`src/rtl/lsu_pkg.sv`:
```
// Shared types and constants for the load/store bus bridge.
package lsu_pkg;

  typedef enum logic [1:0] {
    IDLE   = 2'b00,
    REQ    = 2'b01,
    WAIT_R = 2'b10,
    DONE   = 2'b11
  } lsu_state_e;

  localparam logic [2:0] F3_B  = 3'b000;
  localparam logic [2:0] F3_H  = 3'b001;
  localparam logic [2:0] F3_W  = 3'b010;
  localparam logic [2:0] F3_BU = 3'b100;
  localparam logic [2:0] F3_HU = 3'b101;

  localparam logic [1:0] FLT_NONE     = 2'b00;
  localparam logic [1:0] FLT_MISALIGN = 2'b01;
  localparam logic [1:0] FLT_FN3      = 2'b10;
  localparam logic [1:0] FLT_TIMEOUT  = 2'b11;

endpackage

```
`src/rtl/lsu_lane_align.sv`:
```
// Combinational byte-lane steering: store be/wdata, load extract/extend,
// and legality check of the incoming command.
module lsu_lane_align
  import lsu_pkg::*;
(
  input  logic        i_is_store,
  input  logic [2:0]  i_fn3,
  input  logic [1:0]  i_addr_lo,
  input  logic [31:0] i_rs2,
  output logic        o_illegal,
  output logic [1:0]  o_fault_code,
  output logic [3:0]  o_be,
  output logic [31:0] o_wdata,
  input  logic [2:0]  i_ld_fn3,
  input  logic [1:0]  i_ld_off,
  input  logic [31:0] i_rdata,
  output logic [31:0] o_ld_data
);

  logic        w_fn3_ok;
  logic        w_misalign;
  logic [7:0]  w_byte;
  logic [15:0] w_half;

  always_comb begin
    if (i_is_store) begin
      w_fn3_ok = (i_fn3 == F3_B) || (i_fn3 == F3_H) || (i_fn3 == F3_W);
    end else begin
      w_fn3_ok = (i_fn3 == F3_B) || (i_fn3 == F3_H) || (i_fn3 == F3_W) ||
                 (i_fn3 == F3_BU) || (i_fn3 == F3_HU);
    end
  end

  // fn3[1:0] encodes access size for every legal encoding.
  assign w_misalign = ((i_fn3[1:0] == 2'b01) && i_addr_lo[0]) ||
                      ((i_fn3[1:0] == 2'b10) && (i_addr_lo != 2'b00));

  always_comb begin
    o_fault_code = FLT_NONE;
    if (!w_fn3_ok) begin
      o_fault_code = FLT_FN3;
    end else if (w_misalign) begin
      o_fault_code = FLT_MISALIGN;
    end
  end

  assign o_illegal = (o_fault_code != FLT_NONE);

  always_comb begin
    o_be    = 4'b1111;
    o_wdata = 32'h0;
    if (i_is_store) begin
      case (i_fn3)
        F3_B: begin
          o_be    = 4'b0001 << i_addr_lo;
          o_wdata = {4{i_rs2[7:0]}};
        end
        F3_H: begin
          o_be    = i_addr_lo[1] ? 4'b1100 : 4'b0011;
          o_wdata = {2{i_rs2[15:0]}};
        end
        default: o_wdata = i_rs2;
      endcase
    end
  end

  always_comb begin
    case (i_ld_off)
      2'd0:    w_byte = i_rdata[7:0];
      2'd1:    w_byte = i_rdata[15:8];
      2'd2:    w_byte = i_rdata[23:16];
      default: w_byte = i_rdata[31:24];
    endcase
    w_half = i_ld_off[1] ? i_rdata[31:16] : i_rdata[15:0];
    case (i_ld_fn3)
      F3_B:    o_ld_data = {{24{w_byte[7]}}, w_byte};
      F3_BU:   o_ld_data = {24'h0, w_byte};
      F3_H:    o_ld_data = {{16{w_half[15]}}, w_half};
      F3_HU:   o_ld_data = {16'h0, w_half};
      default: o_ld_data = i_rdata;
    endcase
  end

endmodule

```
`src/rtl/lsu_bus_bridge.sv`:
```
// Bridges the core data-memory port onto a handshaked word bus; stalls the core
// while an access is outstanding and reports misalignment/fn3/timeout faults.
module lsu_bus_bridge
  import lsu_pkg::*;
#(
  parameter int unsigned TIMEOUT = 256
) (
  input  logic        clk,
  input  logic        reset,
  input  logic        mem_read,
  input  logic        mem_write,
  input  logic [2:0]  fn3,
  input  logic [31:0] address,
  input  logic [31:0] rs2_data,
  output logic [31:0] mem_out,
  output logic        stall,
  output logic        fault,
  output logic [1:0]  fault_code,
  output logic        bus_req,
  output logic        bus_we,
  output logic [31:0] bus_addr,
  output logic [3:0]  bus_be,
  output logic [31:0] bus_wdata,
  input  logic        bus_gnt,
  input  logic        bus_rvalid,
  input  logic [31:0] bus_rdata
);

  localparam logic [15:0] TMO_LAST = 16'(TIMEOUT - 1);

  lsu_state_e  r_state;
  lsu_state_e  w_state_nxt;
  logic        r_we;
  logic [31:0] r_addr;
  logic [3:0]  r_be;
  logic [31:0] r_wdata;
  logic [1:0]  r_off;
  logic [2:0]  r_fn3;
  logic        r_flt;
  logic [1:0]  r_flt_code;
  logic [15:0] r_cnt;
  logic [31:0] r_mem_out;

  logic        w_cmd;
  logic        w_illegal;
  logic [1:0]  w_code;
  logic [3:0]  w_be;
  logic [31:0] w_wdata;
  logic [31:0] w_ld_data;
  logic        w_tmo;

  assign w_cmd = mem_read | mem_write;
  // Fires on the cycle whose increment would bring the counter to TIMEOUT-1.
  assign w_tmo = ((r_cnt + 16'd1) == TMO_LAST);

  lsu_lane_align u_lane (
    .i_is_store   (mem_write),
    .i_fn3        (fn3),
    .i_addr_lo    (address[1:0]),
    .i_rs2        (rs2_data),
    .o_illegal    (w_illegal),
    .o_fault_code (w_code),
    .o_be         (w_be),
    .o_wdata      (w_wdata),
    .i_ld_fn3     (r_fn3),
    .i_ld_off     (r_off),
    .i_rdata      (bus_rdata),
    .o_ld_data    (w_ld_data)
  );

  always_ff @(posedge clk or negedge reset) begin
    if (!reset) begin
      r_state <= IDLE;
    end else begin
      r_state <= w_state_nxt;
    end
  end

  always_comb begin
    w_state_nxt = r_state;
    stall       = 1'b0;
    case (r_state)
      IDLE: begin
        stall = w_cmd;
        if (w_cmd) begin
          w_state_nxt = w_illegal ? DONE : REQ;
        end
      end
      REQ: begin
        stall = 1'b1;
        if (bus_gnt) begin
          w_state_nxt = r_we ? DONE : WAIT_R;
        end else if (w_tmo) begin
          w_state_nxt = DONE;
        end
      end
      WAIT_R: begin
        stall = 1'b1;
        if (bus_rvalid || w_tmo) begin
          w_state_nxt = DONE;
        end
      end
      default: w_state_nxt = IDLE;
    endcase
  end

  always_ff @(posedge clk or negedge reset) begin
    if (!reset) begin
      r_we       <= 1'b0;
      r_addr     <= 32'h0;
      r_be       <= 4'h0;
      r_wdata    <= 32'h0;
      r_off      <= 2'b00;
      r_fn3      <= 3'b000;
      r_flt      <= 1'b0;
      r_flt_code <= FLT_NONE;
      r_cnt      <= 16'h0;
      r_mem_out  <= 32'h0;
    end else begin
      case (r_state)
        IDLE: begin
          r_cnt <= 16'h0;
          if (w_cmd) begin
            r_we       <= mem_write;
            r_addr     <= {address[31:2], 2'b00};
            r_be       <= w_be;
            r_wdata    <= w_wdata;
            r_off      <= address[1:0];
            r_fn3      <= fn3;
            r_flt      <= w_illegal;
            r_flt_code <= w_code;
            if (w_illegal && mem_read) begin
              r_mem_out <= 32'h0;
            end
          end
        end
        REQ: begin
          r_cnt <= r_cnt + 16'd1;
          if (!bus_gnt && w_tmo) begin
            r_flt      <= 1'b1;
            r_flt_code <= FLT_TIMEOUT;
            if (!r_we) begin
              r_mem_out <= 32'h0;
            end
          end
        end
        WAIT_R: begin
          r_cnt <= r_cnt + 16'd1;
          if (bus_rvalid) begin
            r_mem_out <= w_ld_data;
          end else if (w_tmo) begin
            r_flt      <= 1'b1;
            r_flt_code <= FLT_TIMEOUT;
            r_mem_out  <= 32'h0;
          end
        end
        default: ;
      endcase
    end
  end

  assign mem_out    = r_mem_out;
  assign fault      = (r_state == DONE) && r_flt;
  assign fault_code = fault ? r_flt_code : FLT_NONE;
  assign bus_req    = (r_state == REQ);
  assign bus_we     = r_we;
  assign bus_addr   = r_addr;
  assign bus_be     = r_be;
  assign bus_wdata  = r_wdata;

endmodule

```
`config.mk`:
```
export PLATFORM = asap7
export DESIGN_NAME = lsu_bus_bridge
export DESIGN_NICKNAME = d
export VERILOG_FILES = /design/src/rtl/lsu_pkg.sv /design/src/rtl/lsu_lane_align.sv /design/src/rtl/lsu_bus_bridge.sv
export SDC_FILE = /design/constraint.sdc
export NUM_CORES = 1
export LEC_CHECK = 0
export BUFFER_PORTS_ARGS = -buffer_cell BUFx2_ASAP7_75t_R
export CAP_MARGIN = 0
export CORE_MARGIN = 1
export CORE_UTILIZATION = 48
export CORNER = TC
export DETAILED_ROUTE_END_ITERATION = 10
export GPL_TIMING_DRIVEN = 1
export PLACE_DENSITY_LB_ADDON = 0.25
export SKIP_LAST_GASP = 1
export SLEW_MARGIN = 20
export SYNTH_ARGS = -nofsm -noshare
export SYNTH_HDL_FRONTEND = slang
export SYNTH_HIERARCHICAL = 1
export SYNTH_MINIMUM_KEEP_SIZE = 0
export SYNTH_SLANG_ARGS = --single-unit
```
`constraint.sdc`:
```
# times in ps, capacitances in fF
create_clock -name clk -period 520 [get_ports clk]
set_input_delay 52 -clock clk [delete_from_list [all_inputs] [get_ports clk]]
set_output_delay 52 -clock clk [all_outputs]
set_load 2 [all_outputs]
```
Yosys cells after proc, flatten, opt, wreduce, memory -nomap -nowiden. Index checks and enable logic that the tools add are counted.

Register bits after elaboration: 125. Input port bits: 105. Word-level logic and storage cells: 100.

Add/sub/neg operators: 1. Eq/ne operators: 24. Shifts and indexed selects: 1. Multiplexer cells: 37. Bitwise gates (word level): 1. Reduce and logical (&&, ||, !) cells: 25.

Operators by type and width (number): $mux 32 (7); $pmux 32 s4 (1); $pmux 32 s3 (1); $pmux 32 s2 (1); $pmux 16 s2 (1); $pmux 8 s3 (1); $mux 2 (10); $add 16x1->16 const B (1); $eq 16x8->1 const B (1); $mux 16 (1); $eq 3x3->1 const B (4); $ne 2x2->1 const B (6); $pmux 2 s3 (2); $eq 2x2->1 const B (4); $mux 4 (2); $pmux 4 s2 (1); $mux 1 (7); $eq 2x1->1 const B (3); $eq 3x1->1 const B (2); $logic_not 3->1 (2); $logic_or 1x1->1 (6); $reduce_and 6->1 (1); $reduce_bool 2->1 (3); $logic_and 1x1->1 (5); 15 further kinds (16).

Longest topological paths before layout. Gate-level depths: netlist of run 1.

Word-level depth: 12. Mapped depth: 11. Mapped depth without buffers: 9.

Hierarchy. Netlist of run 1, hierarchy kept.

Modules (own cells, without submodules): lsu_bus_bridge (times used 1, cells an instance 571, area an instance 84.943 sq um, sequential area each 47.385 sq um); lsu_lane_align (times used 1, cells an instance 265, area an instance 24.261 sq um, sequential area each 0.000 sq um).

Least setup slack after synthesis of run 1. No wires, ideal clock.

Path type: reg2reg. Start: reg r_cnt[2]. End: reg r_mem_out[0], in the netlist mem_out[0]. Library setup time: 18.9 ps. Data arrival time: 370.7 ps. Data required time: 501.1 ps. Slack: 130.4 ps. Cell stages (with the launch flop): 10. Clock period less this slack: 389.6 ps. Path through: DFFASRHQNx1 > OR5x1 > BUFx3 > OR4x2 > XNOR2x1 > OA211x2 > AO31x2 > NAND3x2 > BUFx6f > AO22x2.

Cells in the longest elaborated chain, start to end: 5.

RTL lines: start: declaration (line lsu_bus_bridge.sv:41) `logic [15:0] r_cnt;`; start signal: assignment (line lsu_bus_bridge.sv:138) `r_cnt <= r_cnt + 16'd1;`; start signal: assignment (line lsu_bus_bridge.sv:148) `r_cnt <= r_cnt + 16'd1;`; $add 16x1->16 (*) (line lsu_bus_bridge.sv:54) `assign w_tmo = ((r_cnt + 16'd1) == TMO_LAST);`; $eq 16x8->1 (*) (line lsu_bus_bridge.sv:54); $logic_and 1x1->1 (line lsu_bus_bridge.sv:139) `if (!bus_gnt && w_tmo) begin`; $ne 2x1->1 (no line); $reduce_and 6->1 (no line) (*); end signal: assignment (line lsu_bus_bridge.sv:150) `r_mem_out <= w_ld_data;`; end: declaration (line lsu_bus_bridge.sv:42) `logic [31:0] r_mem_out;`.

Mark *: on every way between the ends. The rest lies on a longest branch, timed or not. A chain may end at the register's enable or synchronous reset.

Final worst setup path of run 1.
Start: reg r_cnt[0]. End: reg r_mem_out[8], in the netlist mem_out[8].

Same word-level chain as after synthesis.

==> metrics.yaml, run 1 <==
grt:
  grt_pass1_vias: 7932
  globalRouteOverflowTotal: 0
  grt_max_degree: 121
  grt_usage: 0.102
  grt_pass1_wl_microns: 3840
critical_path:
  reg2reg_depth: 7
  r2r_slack_ps: 64
  end_kind: "flip-flop"
  cp-start-kind: "flip-flop"
  required_ps: 582
  path_class: "reg2reg"
  reg2reg_from: "r_cnt[0]"
  r2r_end: "mem_out[8]"
  cp_max_fo: 32
  cp.arrival_ps: 518
power:
  p_leak_nw: 96.2
  ir_drop_v: 0.00474
  power_density_mw_per_mm2: 12100
floorplan:
  num_io_pins: 211
  die_h_microns: 17.1
  initial_core_util: 0.490
  rows: 55
  dieArea_sq_um: 292
  coreArea_sq_um: 223
  die_width_microns: 17.1
final_layout:
  num_antenna_cells: 0
  fillers: 1248
  area_growth_pct: 25.5
  fin_area_sq_um: 137
  drive_gt1_frac: 0.383
  layout_common_cells: "241 x BUFx2, 148 x INVx1, 125 x DFFASRHQNx1, 125 x TIEHIx1, 108 x AO21x1"
  final_common_cell: "BUFx2"
  multiInputGateArea_sq_um: 50.6
  fin_nets: 1276
  ff_latch_area_sq_um: 47.4
logic_synthesis:
  synth_seq_cells: 125
  ys_seq_area_frac: 0.434
  ys_types: 40
  synth.avg_cell_area_sq_um: 0.131
  syn-cell-area_sq_um: 109
  postSynthCellCount: 836
  yosys_warnings: 33
drt:
  antenna_left: 0
  drcViolationCount: 0
  dr.pass1.iters: 4
  drt_iter0_markers: 255
  routedWlPerCell_microns: 1.89
  drt-total-wl_microns: 2450
  num_vias: 8432
  viasPerCell: 6.52
clocking:
  cts.sinks: 125
  insertion_delay_ps: 83
  clk_path_buf_depth: 2
  cts_buffers: 17
  clk_pin_slew_worst_paths_ps: 15
  cts_tree: "done"
  h-tree-depth: 4
  cts_resized: 0
  cts-root-buf: "BUFx4"
sta:
  rsz0062_at_grt: "false"
  setup_viol_count_final: 0
  finClkSkew_ps: 5.04
  max_slew.worst_pin.slew_ps: 321
  finalSetupTns_ps: 0
  min_period_over_period: 0.877
  relSlewSlack: -0.00468
  slew_viol_final: 7
  min_period_ps: 456
  final-hold-violation-count: 0
  max_freq_ghz: 2.19
status:
  violations: "slew limit"
  status: "complete, but fails checks"
worst_hold_path:
  hold_class: "in2async"
placed_design:
  place.gp.congestion: 0.563
  io_buffer_count: 208
  dpl_cell_area_sq_um: 129
  hpwl_microns: 1780
flow_run:
  max-cap-violations: 0
## synthesized netlist by cell type
cell type | instances | area share
AO21x1 | 108 | 0.087
TIELOx1 | 1 | 0.00040
AND5x1 | 4 | 0.0043
AND4x1 | 1 | 0.00093
OAI21x1 | 6 | 0.0064
XNOR2x1 | 1 | 0.0016
INVx1 | 148 | 0.059
AO22x1 | 9 | 0.011
OR4x1 | 2 | 0.0019
NOR2x2 | 1 | 0.0013
OA211x2 | 34 | 0.036
AO22x2 | 30 | 0.040
INVx2 | 2 | 0.0011
BUFx6f | 5 | 0.0067
NAND3x1 | 1 | 0.0015
DFFASRHQNx1 | 125 | 0.43
AO32x1 | 2 | 0.0021
NAND3x2 | 1 | 0.0027
AO31x2 | 3 | 0.0064
OA31x2 | 1 | 0.0020
NAND2x1 | 26 | 0.021
AOI211x1 | 1 | 0.0016
OR5x1 | 1 | 0.0011
AND2x2 | 69 | 0.055
TIEHIx1 | 1 | 0.00040
AOI21x1 | 9 | 0.0096
BUFx3 | 5 | 0.0040
OR2x2 | 13 | 0.010
AND3x1 | 11 | 0.0088
OAI22x1 | 1 | 0.0013
AO221x1 | 16 | 0.021
NOR2x1 | 89 | 0.071
NOR3x1 | 3 | 0.0044
OA21x2 | 18 | 0.017
OR3x1 | 38 | 0.030
AND2x4 | 1 | 0.0013
AOI22x1 | 2 | 0.0027
OR4x2 | 1 | 0.0011
BUFx4f | 1 | 0.0011
BUFx2 | 45 | 0.030
## through the flow
step / utilization / power (mW) / std cells / hold slack (ps) / setup slack [ps]
2_1_floorplan: - / 1.18 / 961 / 30.8 / 130
3_3_place_gp: 0.579 / 1.34 / 1228 / 57.9 / 75.3
3_5_place_dp: 0.579 / 1.35 / 1228 / 60.5 / 71.8
4_1_cts: 0.615 / 1.66 / 1294 / 2.37 / 71.5
5_1_grt: 0.615 / 1.72 / 1294 / 0.325 / 55.9
6_report: 0.615 / 1.65 / 1294 / 2.89 / 64.1
## metal layers
layer	routed length, microns	part of all wire	GRT usage
M7	0	0	0
M2	903	0.37	0.234
M3	1170	0.48	0.202
M6	0	0	0
M4	257	0.10	0.0312
M5	119	0.049	0.0325
## state kept, by name, summed over array words and instances (netlist names)
signal,count
r_flt,1
bus_addr,30
r_state,2
r_off,2
r_flt_code,2
r_cnt,16
r_fn3,3
bus_be,4
bus_wdata,32
mem_out,32
bus_we,1
## kinds of logic (layout without fill, tap and decap cells)
| family | Yosys count | in the layout | share of synthesized area |
|---|---|---|---|
| flip-flops | 125 | 125 | 0.434 |
| buffers and inverters | 206 | 429 | 0.102 |
| XOR/XNOR | 1 | 1 | 0.00160 |
| AND/OR/NAND/NOR | 262 | 262 | 0.217 |
| AO/OA/AOI/OAI | 240 | 240 | 0.244 |
| other | 2 | 127 | 0.000801 |
## where the power goes
| group | internal (mW) | switching, mW | total [mW] |
|---|---|---|---|
| combinational | 0.404 | 0.433 | 0.837 |
| clock | 0.178 | 0.129 | 0.307 |
| sequential | 0.423 | 0.0865 | 0.510 |
## critical path, stage by stage (launching register included)
cell         delay [ps]
DFFASRHQNx1          83
OR5x1                74
OR4x2                66
XNOR2x1              32
OA211x2              45
AO31x2               28
NAND3x2              57
AO22x2               37
## how the worst max path moves through the flow
| stage | startpoint | to | slack, ps | cells past startpoint |
|---|---|---|---|---|
| 2_1_floorplan | r_cnt[2] | mem_out[0] | 130 | 9 |
| 3_3_place_gp | r_cnt[0] | mem_out[5] | 75 | 7 |
| 3_5_place_dp | r_cnt[0] | mem_out[0] | 72 | 7 |
| 4_1_cts | r_cnt[0] | mem_out[0] | 71 | 7 |
| 5_1_grt | r_cnt[0] | mem_out[9] | 56 | 7 |
| 6_report | r_cnt[0] | mem_out[8] | 64 | 7 |
## what timing repair did
| item | in CTS | in global routing |
|---|---|---|
| setup buffers | 0 | 0 |
| endpoints found under the hold margin | 34 | 0 |
| hold buffers | 34 | 0 |
## area by class of cell
class / count / area share
multi-input cells: 503 / 0.369
flip-flops and latches: 125 / 0.346
repair buffers: 247 / 0.134
inverters: 150 / 0.0481
tie cells: 127 / 0.0405
clock buffers: 22 / 0.0312
well taps: 110 / 0.0234
clock inverters: 10 / 0.00840
(Power assumes the default switching activity.)
==> run 2: changes to the inputs <==
==> constraint.sdc (replaced) <==
# times in ps, capacitances in fF
create_clock -name clk -period 520 [get_ports clk]
set_input_delay 78 -clock clk [delete_from_list [all_inputs] [get_ports clk]]
set_output_delay 78 -clock clk [all_outputs]
set_load 2 [all_outputs]
==> metrics.yaml, run 2 (synthesized netlist as in run 1, its figures left out) <==
drt:
  drt_iter0_markers: 327
  dr.pass1.iters: 4
  viasPerCell: 6.61
  drcViolationCount: 0
  num_vias: 8358
  antenna_left: 0
  drt-total-wl_microns: 2440
  routedWlPerCell_microns: 1.93
sta:
  min_period_over_period: 0.887
  min_period_ps: 461
  max_slew.worst_pin.slew_ps: 215
  final-hold-violation-count: 0
  max_freq_ghz: 2.17
  rsz0062_at_grt: "false"
  timing.hold.ws_ps: 14.2
  setup_viol_count_final: 0
  finalSetupTns_ps: 0
  relSlewSlack: 0.327
  slew_viol_final: 0
  finClkSkew_ps: 6.60
clocking:
  cts_resized: 0
  clk_pin_slew_worst_paths_ps: 16
  cts.hold.buffers_added: 0
  h-tree-depth: 4
  cts_tree: "done"
  cts.sinks: 125
  cts-root-buf: "BUFx4"
  clk_path_buf_depth: 2
  cts_buffers: 17
  cts_setup_buffers: 0
  insertion_delay_ps: 84
floorplan:
  rows: 55
  dieArea_sq_um: 292
  die_width_microns: 17.1
  die_h_microns: 17.1
  num_io_pins: 211
  coreArea_sq_um: 223
  initial_core_util: 0.490
final_layout:
  fillers: 1230
  fin_nets: 1246
  area_growth_pct: 23.9
  layout_common_cells: "207 x BUFx2, 148 x INVx1, 125 x DFFASRHQNx1, 125 x TIEHIx1, 108 x AO21x1"
  fin_util: 0.607
  final_common_cell: "BUFx2"
  drive_gt1_frac: 0.367
  num_antenna_cells: 0
grt:
  grt_max_degree: 67
  grt_pass1_wl_microns: 3810
  grt_pass1_vias: 7790
  grt_usage: 0.101
  globalRouteOverflowTotal: 0
flow_run:
  max-cap-violations: 0
critical_path:
  path_class: "reg2reg"
  r2r_slack_ps: 59
  end_kind: "flip-flop"
  cp.arrival_ps: 522
  cp_max_fo: 32
  cp-start-kind: "flip-flop"
  required_ps: 581
placed_design:
  place.gp.congestion: 0.557
  hpwl_microns: 1810
  io_buffer_count: 208
power:
  power_density_mw_per_mm2: 12200
  p_leak_nw: 94.4
  total_power_mw: 1.65
  ir_drop_v: 0.00343
status:
  status: "complete, no violations"
worst_hold_path:
  hold_class: "in2reg"
[run 2: cell types whose count changed in the layout (fill, tap and decap cells not counted), sizes merged]
cell,delta
BUF,-32
CKINVDC,+2
[run 2: path summary, 6_finish.rpt]
| path | cells after the start | start | endpoint |
|---|---|---|---|
| min in group asynchronous | 1 | reset | r_cnt[14] |
| max in group asynchronous | 2 | reset | bus_addr[3] |
| worst min-delay path | 2 | address[14] | bus_addr[14] |
| worst max-delay path | 7 | r_cnt[0] | mem_out[6] |
| worst min register to register | 1 | r_flt | r_flt |
| worst max register to register | 7 | r_cnt[0] | mem_out[6] |
[run 2: routing by layer]
metal	wire length, microns	vias up	track usage
M6	0	0	0
M2	912	4474	0.239
M4	270	146	0.0342
M3	1120	513	0.192
M5	132	0	0.0335
M1	-	3225	-
M7	0	-	0
[run 2: worst max-delay path, cell delays in order, from the launching register on]
cell,delay [ps]
DFFASRHQNx1,84
OR5x1,73
OR4x2,66
XNOR2x1,32
OA211x2,45
AO31x2,28
NAND3x2,57
AO22x2,37
[run 2: cell type report]
type,instances,area [sq um],share of cell area
Clock buffer,20,3.95,0.0292
Clock inverter,12,1.85,0.0137
Inverter,150,6.59,0.0487
Multi-Input combinational cell,503,50.6,0.374
Sequential cell,125,47.4,0.350
Tap cell,110,3.21,0.0237
Tie cell,127,5.55,0.0411
Timing Repair Buffer,217,16.2,0.120
[run 2: power breakdown]
part	total [mW]	internal, mW	switching, mW	leakage (nW)
combinational	0.838	0.400	0.437	67.0
clock	0.309	0.171	0.138	7.39
sequential	0.505	0.423	0.0814	20.1
total	1.65	0.994	0.657	94.4
[run 2: per-stage QoR]
step           std cells  instance area (sq um)  setup WS [ps]
6_report            1264                    135           59.0
5_1_grt             1264                    135           46.5
4_1_cts             1264                    135           68.1
3_5_place_dp        1232                    130           71.2
3_3_place_gp        1232                    130           76.7
2_1_floorplan        961                    115            130
==> run 3: changes to the inputs <==
CORE_UTILIZATION = 31   (was 48)
==> metrics.yaml, run 3 (synthesized netlist as in run 1, its figures left out) <==
flow_run:
  max-cap-violations: 0
floorplan:
  dieArea_sq_um: 431
  die_h_microns: 20.8
  num_io_pins: 211
  rows: 69
  initial_core_util: 0.313
  coreArea_sq_um: 349
  die_width_microns: 20.8
sta:
  max_slew.worst_pin.slew_ps: 232
  finClkSkew_ps: 7.21
  final-hold-violation-count: 0
  max_freq_ghz: 2.27
  finalSetupTns_ps: 0
  relSlewSlack: 0.276
  min_period_over_period: 0.849
  timing.hold.ws_ps: 13.7
  slew_viol_final: 0
  setup_viol_count_final: 0
  min_period_ps: 441
  rsz0062_at_grt: "false"
clocking:
  cts_setup_buffers: 0
  clk_pin_slew_worst_paths_ps: 15
  cts.hold.buffers_added: 0
  cts_resized: 0
  cts-root-buf: "BUFx4"
  cts_tree: "done"
  cts.sinks: 125
  insertion_delay_ps: 86
  clk_path_buf_depth: 2
  h-tree-depth: 4
  cts_buffers: 17
placed_design:
  place.gp.congestion: 0.548
  io_buffer_count: 208
  placed_cells: 1261
  hpwl_microns: 2000
grt:
  grt_pass1_vias: 7803
  grt_pass1_wl_microns: 4150
  grt_max_degree: 82
  globalRouteOverflowTotal: 0
  grt_usage: 0.0753
power:
  power_frac_seq: 0.308
  total_power_mw: 1.66
  combPwrFrac: 0.511
  p_switching_uw: 650
  p_int_mw: 1.01
  power_density_mw_per_mm2: 12200
  ir_drop_v: 0.00312
  power_frac_clock: 0.181
  p_leak_nw: 95.6
  p_sw_frac: 0.392
final_layout:
  ff_latch_area_sq_um: 47.4
  layout_common_cells: "210 x BUFx2, 148 x INVx1, 125 x DFFASRHQNx1, 125 x TIEHIx1, 108 x AO21x1"
  area_growth_pct: 24.7
  fin_nets: 1249
  fin_util: 0.390
  final_common_cell: "BUFx2"
  multiInputGateArea_sq_um: 50.6
  num_antenna_cells: 0
  fillers: 1806
  drive_gt1_frac: 0.368
  instances_no_fill: 1294
worst_hold_path:
  hold_class: "in2async"
critical_path:
  cp.arrival_ps: 503
  r2r_slack_ps: 79
  path_class: "reg2reg"
  end_kind: "flip-flop"
  cp_max_fo: 10
  cp-start-kind: "flip-flop"
  reg2reg_from: "r_cnt[0]"
  r2r_end: "mem_out[30]"
  reg2reg_depth: 8
  required_ps: 582
drt:
  viasPerCell: 6.49
  dr_wl_m4_microns: 260
  wl_m3_microns: 1240
  drt-m2-wl_microns: 1070
  routedWlPerCell_microns: 2.09
  drt_iter0_markers: 200
  dr.pass1.iters: 4
  drt-total-wl_microns: 2700
  antenna_left: 0
  num_vias: 8403
  drcViolationCount: 0
status:
  status: "complete, no violations"
## run 3: layout make-up
class	count	share of cell area
flip-flops and latches	125	0.348
well taps	138	0.0295
clock inverters	7	0.00460
inverters	150	0.0484
clock buffers	24	0.0323
tie cells	127	0.0408
multi-input cells	503	0.371
repair buffers	220	0.125
## run 3: power groups by stage
stage          clock [mW]  sequential [mW]  combinational [mW]
3_3_place_gp            0            0.516               0.848
3_5_place_dp            0            0.516               0.852
4_1_cts             0.307            0.511               0.854
2_1_floorplan           0            0.496               0.681
6_report            0.301            0.511               0.847
5_1_grt             0.316            0.518               0.894
## run 3: how the worst max path moves through the flow
| stage | from | end | slack, ps |
|---|---|---|---|
| 3_5_place_dp | r_cnt[0] | mem_out[30] | 81 |
| 3_3_place_gp | r_cnt[0] | mem_out[30] | 84 |
| 4_1_cts | r_cnt[0] | mem_out[30] | 82 |
| 5_1_grt | r_cnt[0] | mem_out[30] | 67 |
| 6_report | r_cnt[0] | mem_out[30] | 79 |
| 2_1_floorplan | r_cnt[2] | mem_out[0] | 130 |
## run 3: stage by stage
stage | worst slack [ps] | instance area (sq um)
floorplan | 130 | 115
global placement | 84.4 | 130
detailed placement | 80.9 | 130
CTS | 81.7 | 135
global route | 67.2 | 136
finish | 78.5 | 136
## run 3: worst max-delay path: stages, from the launching register on
cell         delay [ps]
DFFASRHQNx1          84
OR5x1                74
OR4x2                67
XNOR2x1              32
OA211x2              44
AO31x2               28
NAND3x2              28
BUFx3                34
AO22x1               26
## run 3: per-layer routing
layer  global-route usage  share of wire
M2                  0.171           0.40
M3                  0.143           0.46
M4                 0.0300          0.096
M5                 0.0263          0.051
M6                      0              0
M7                      0              0
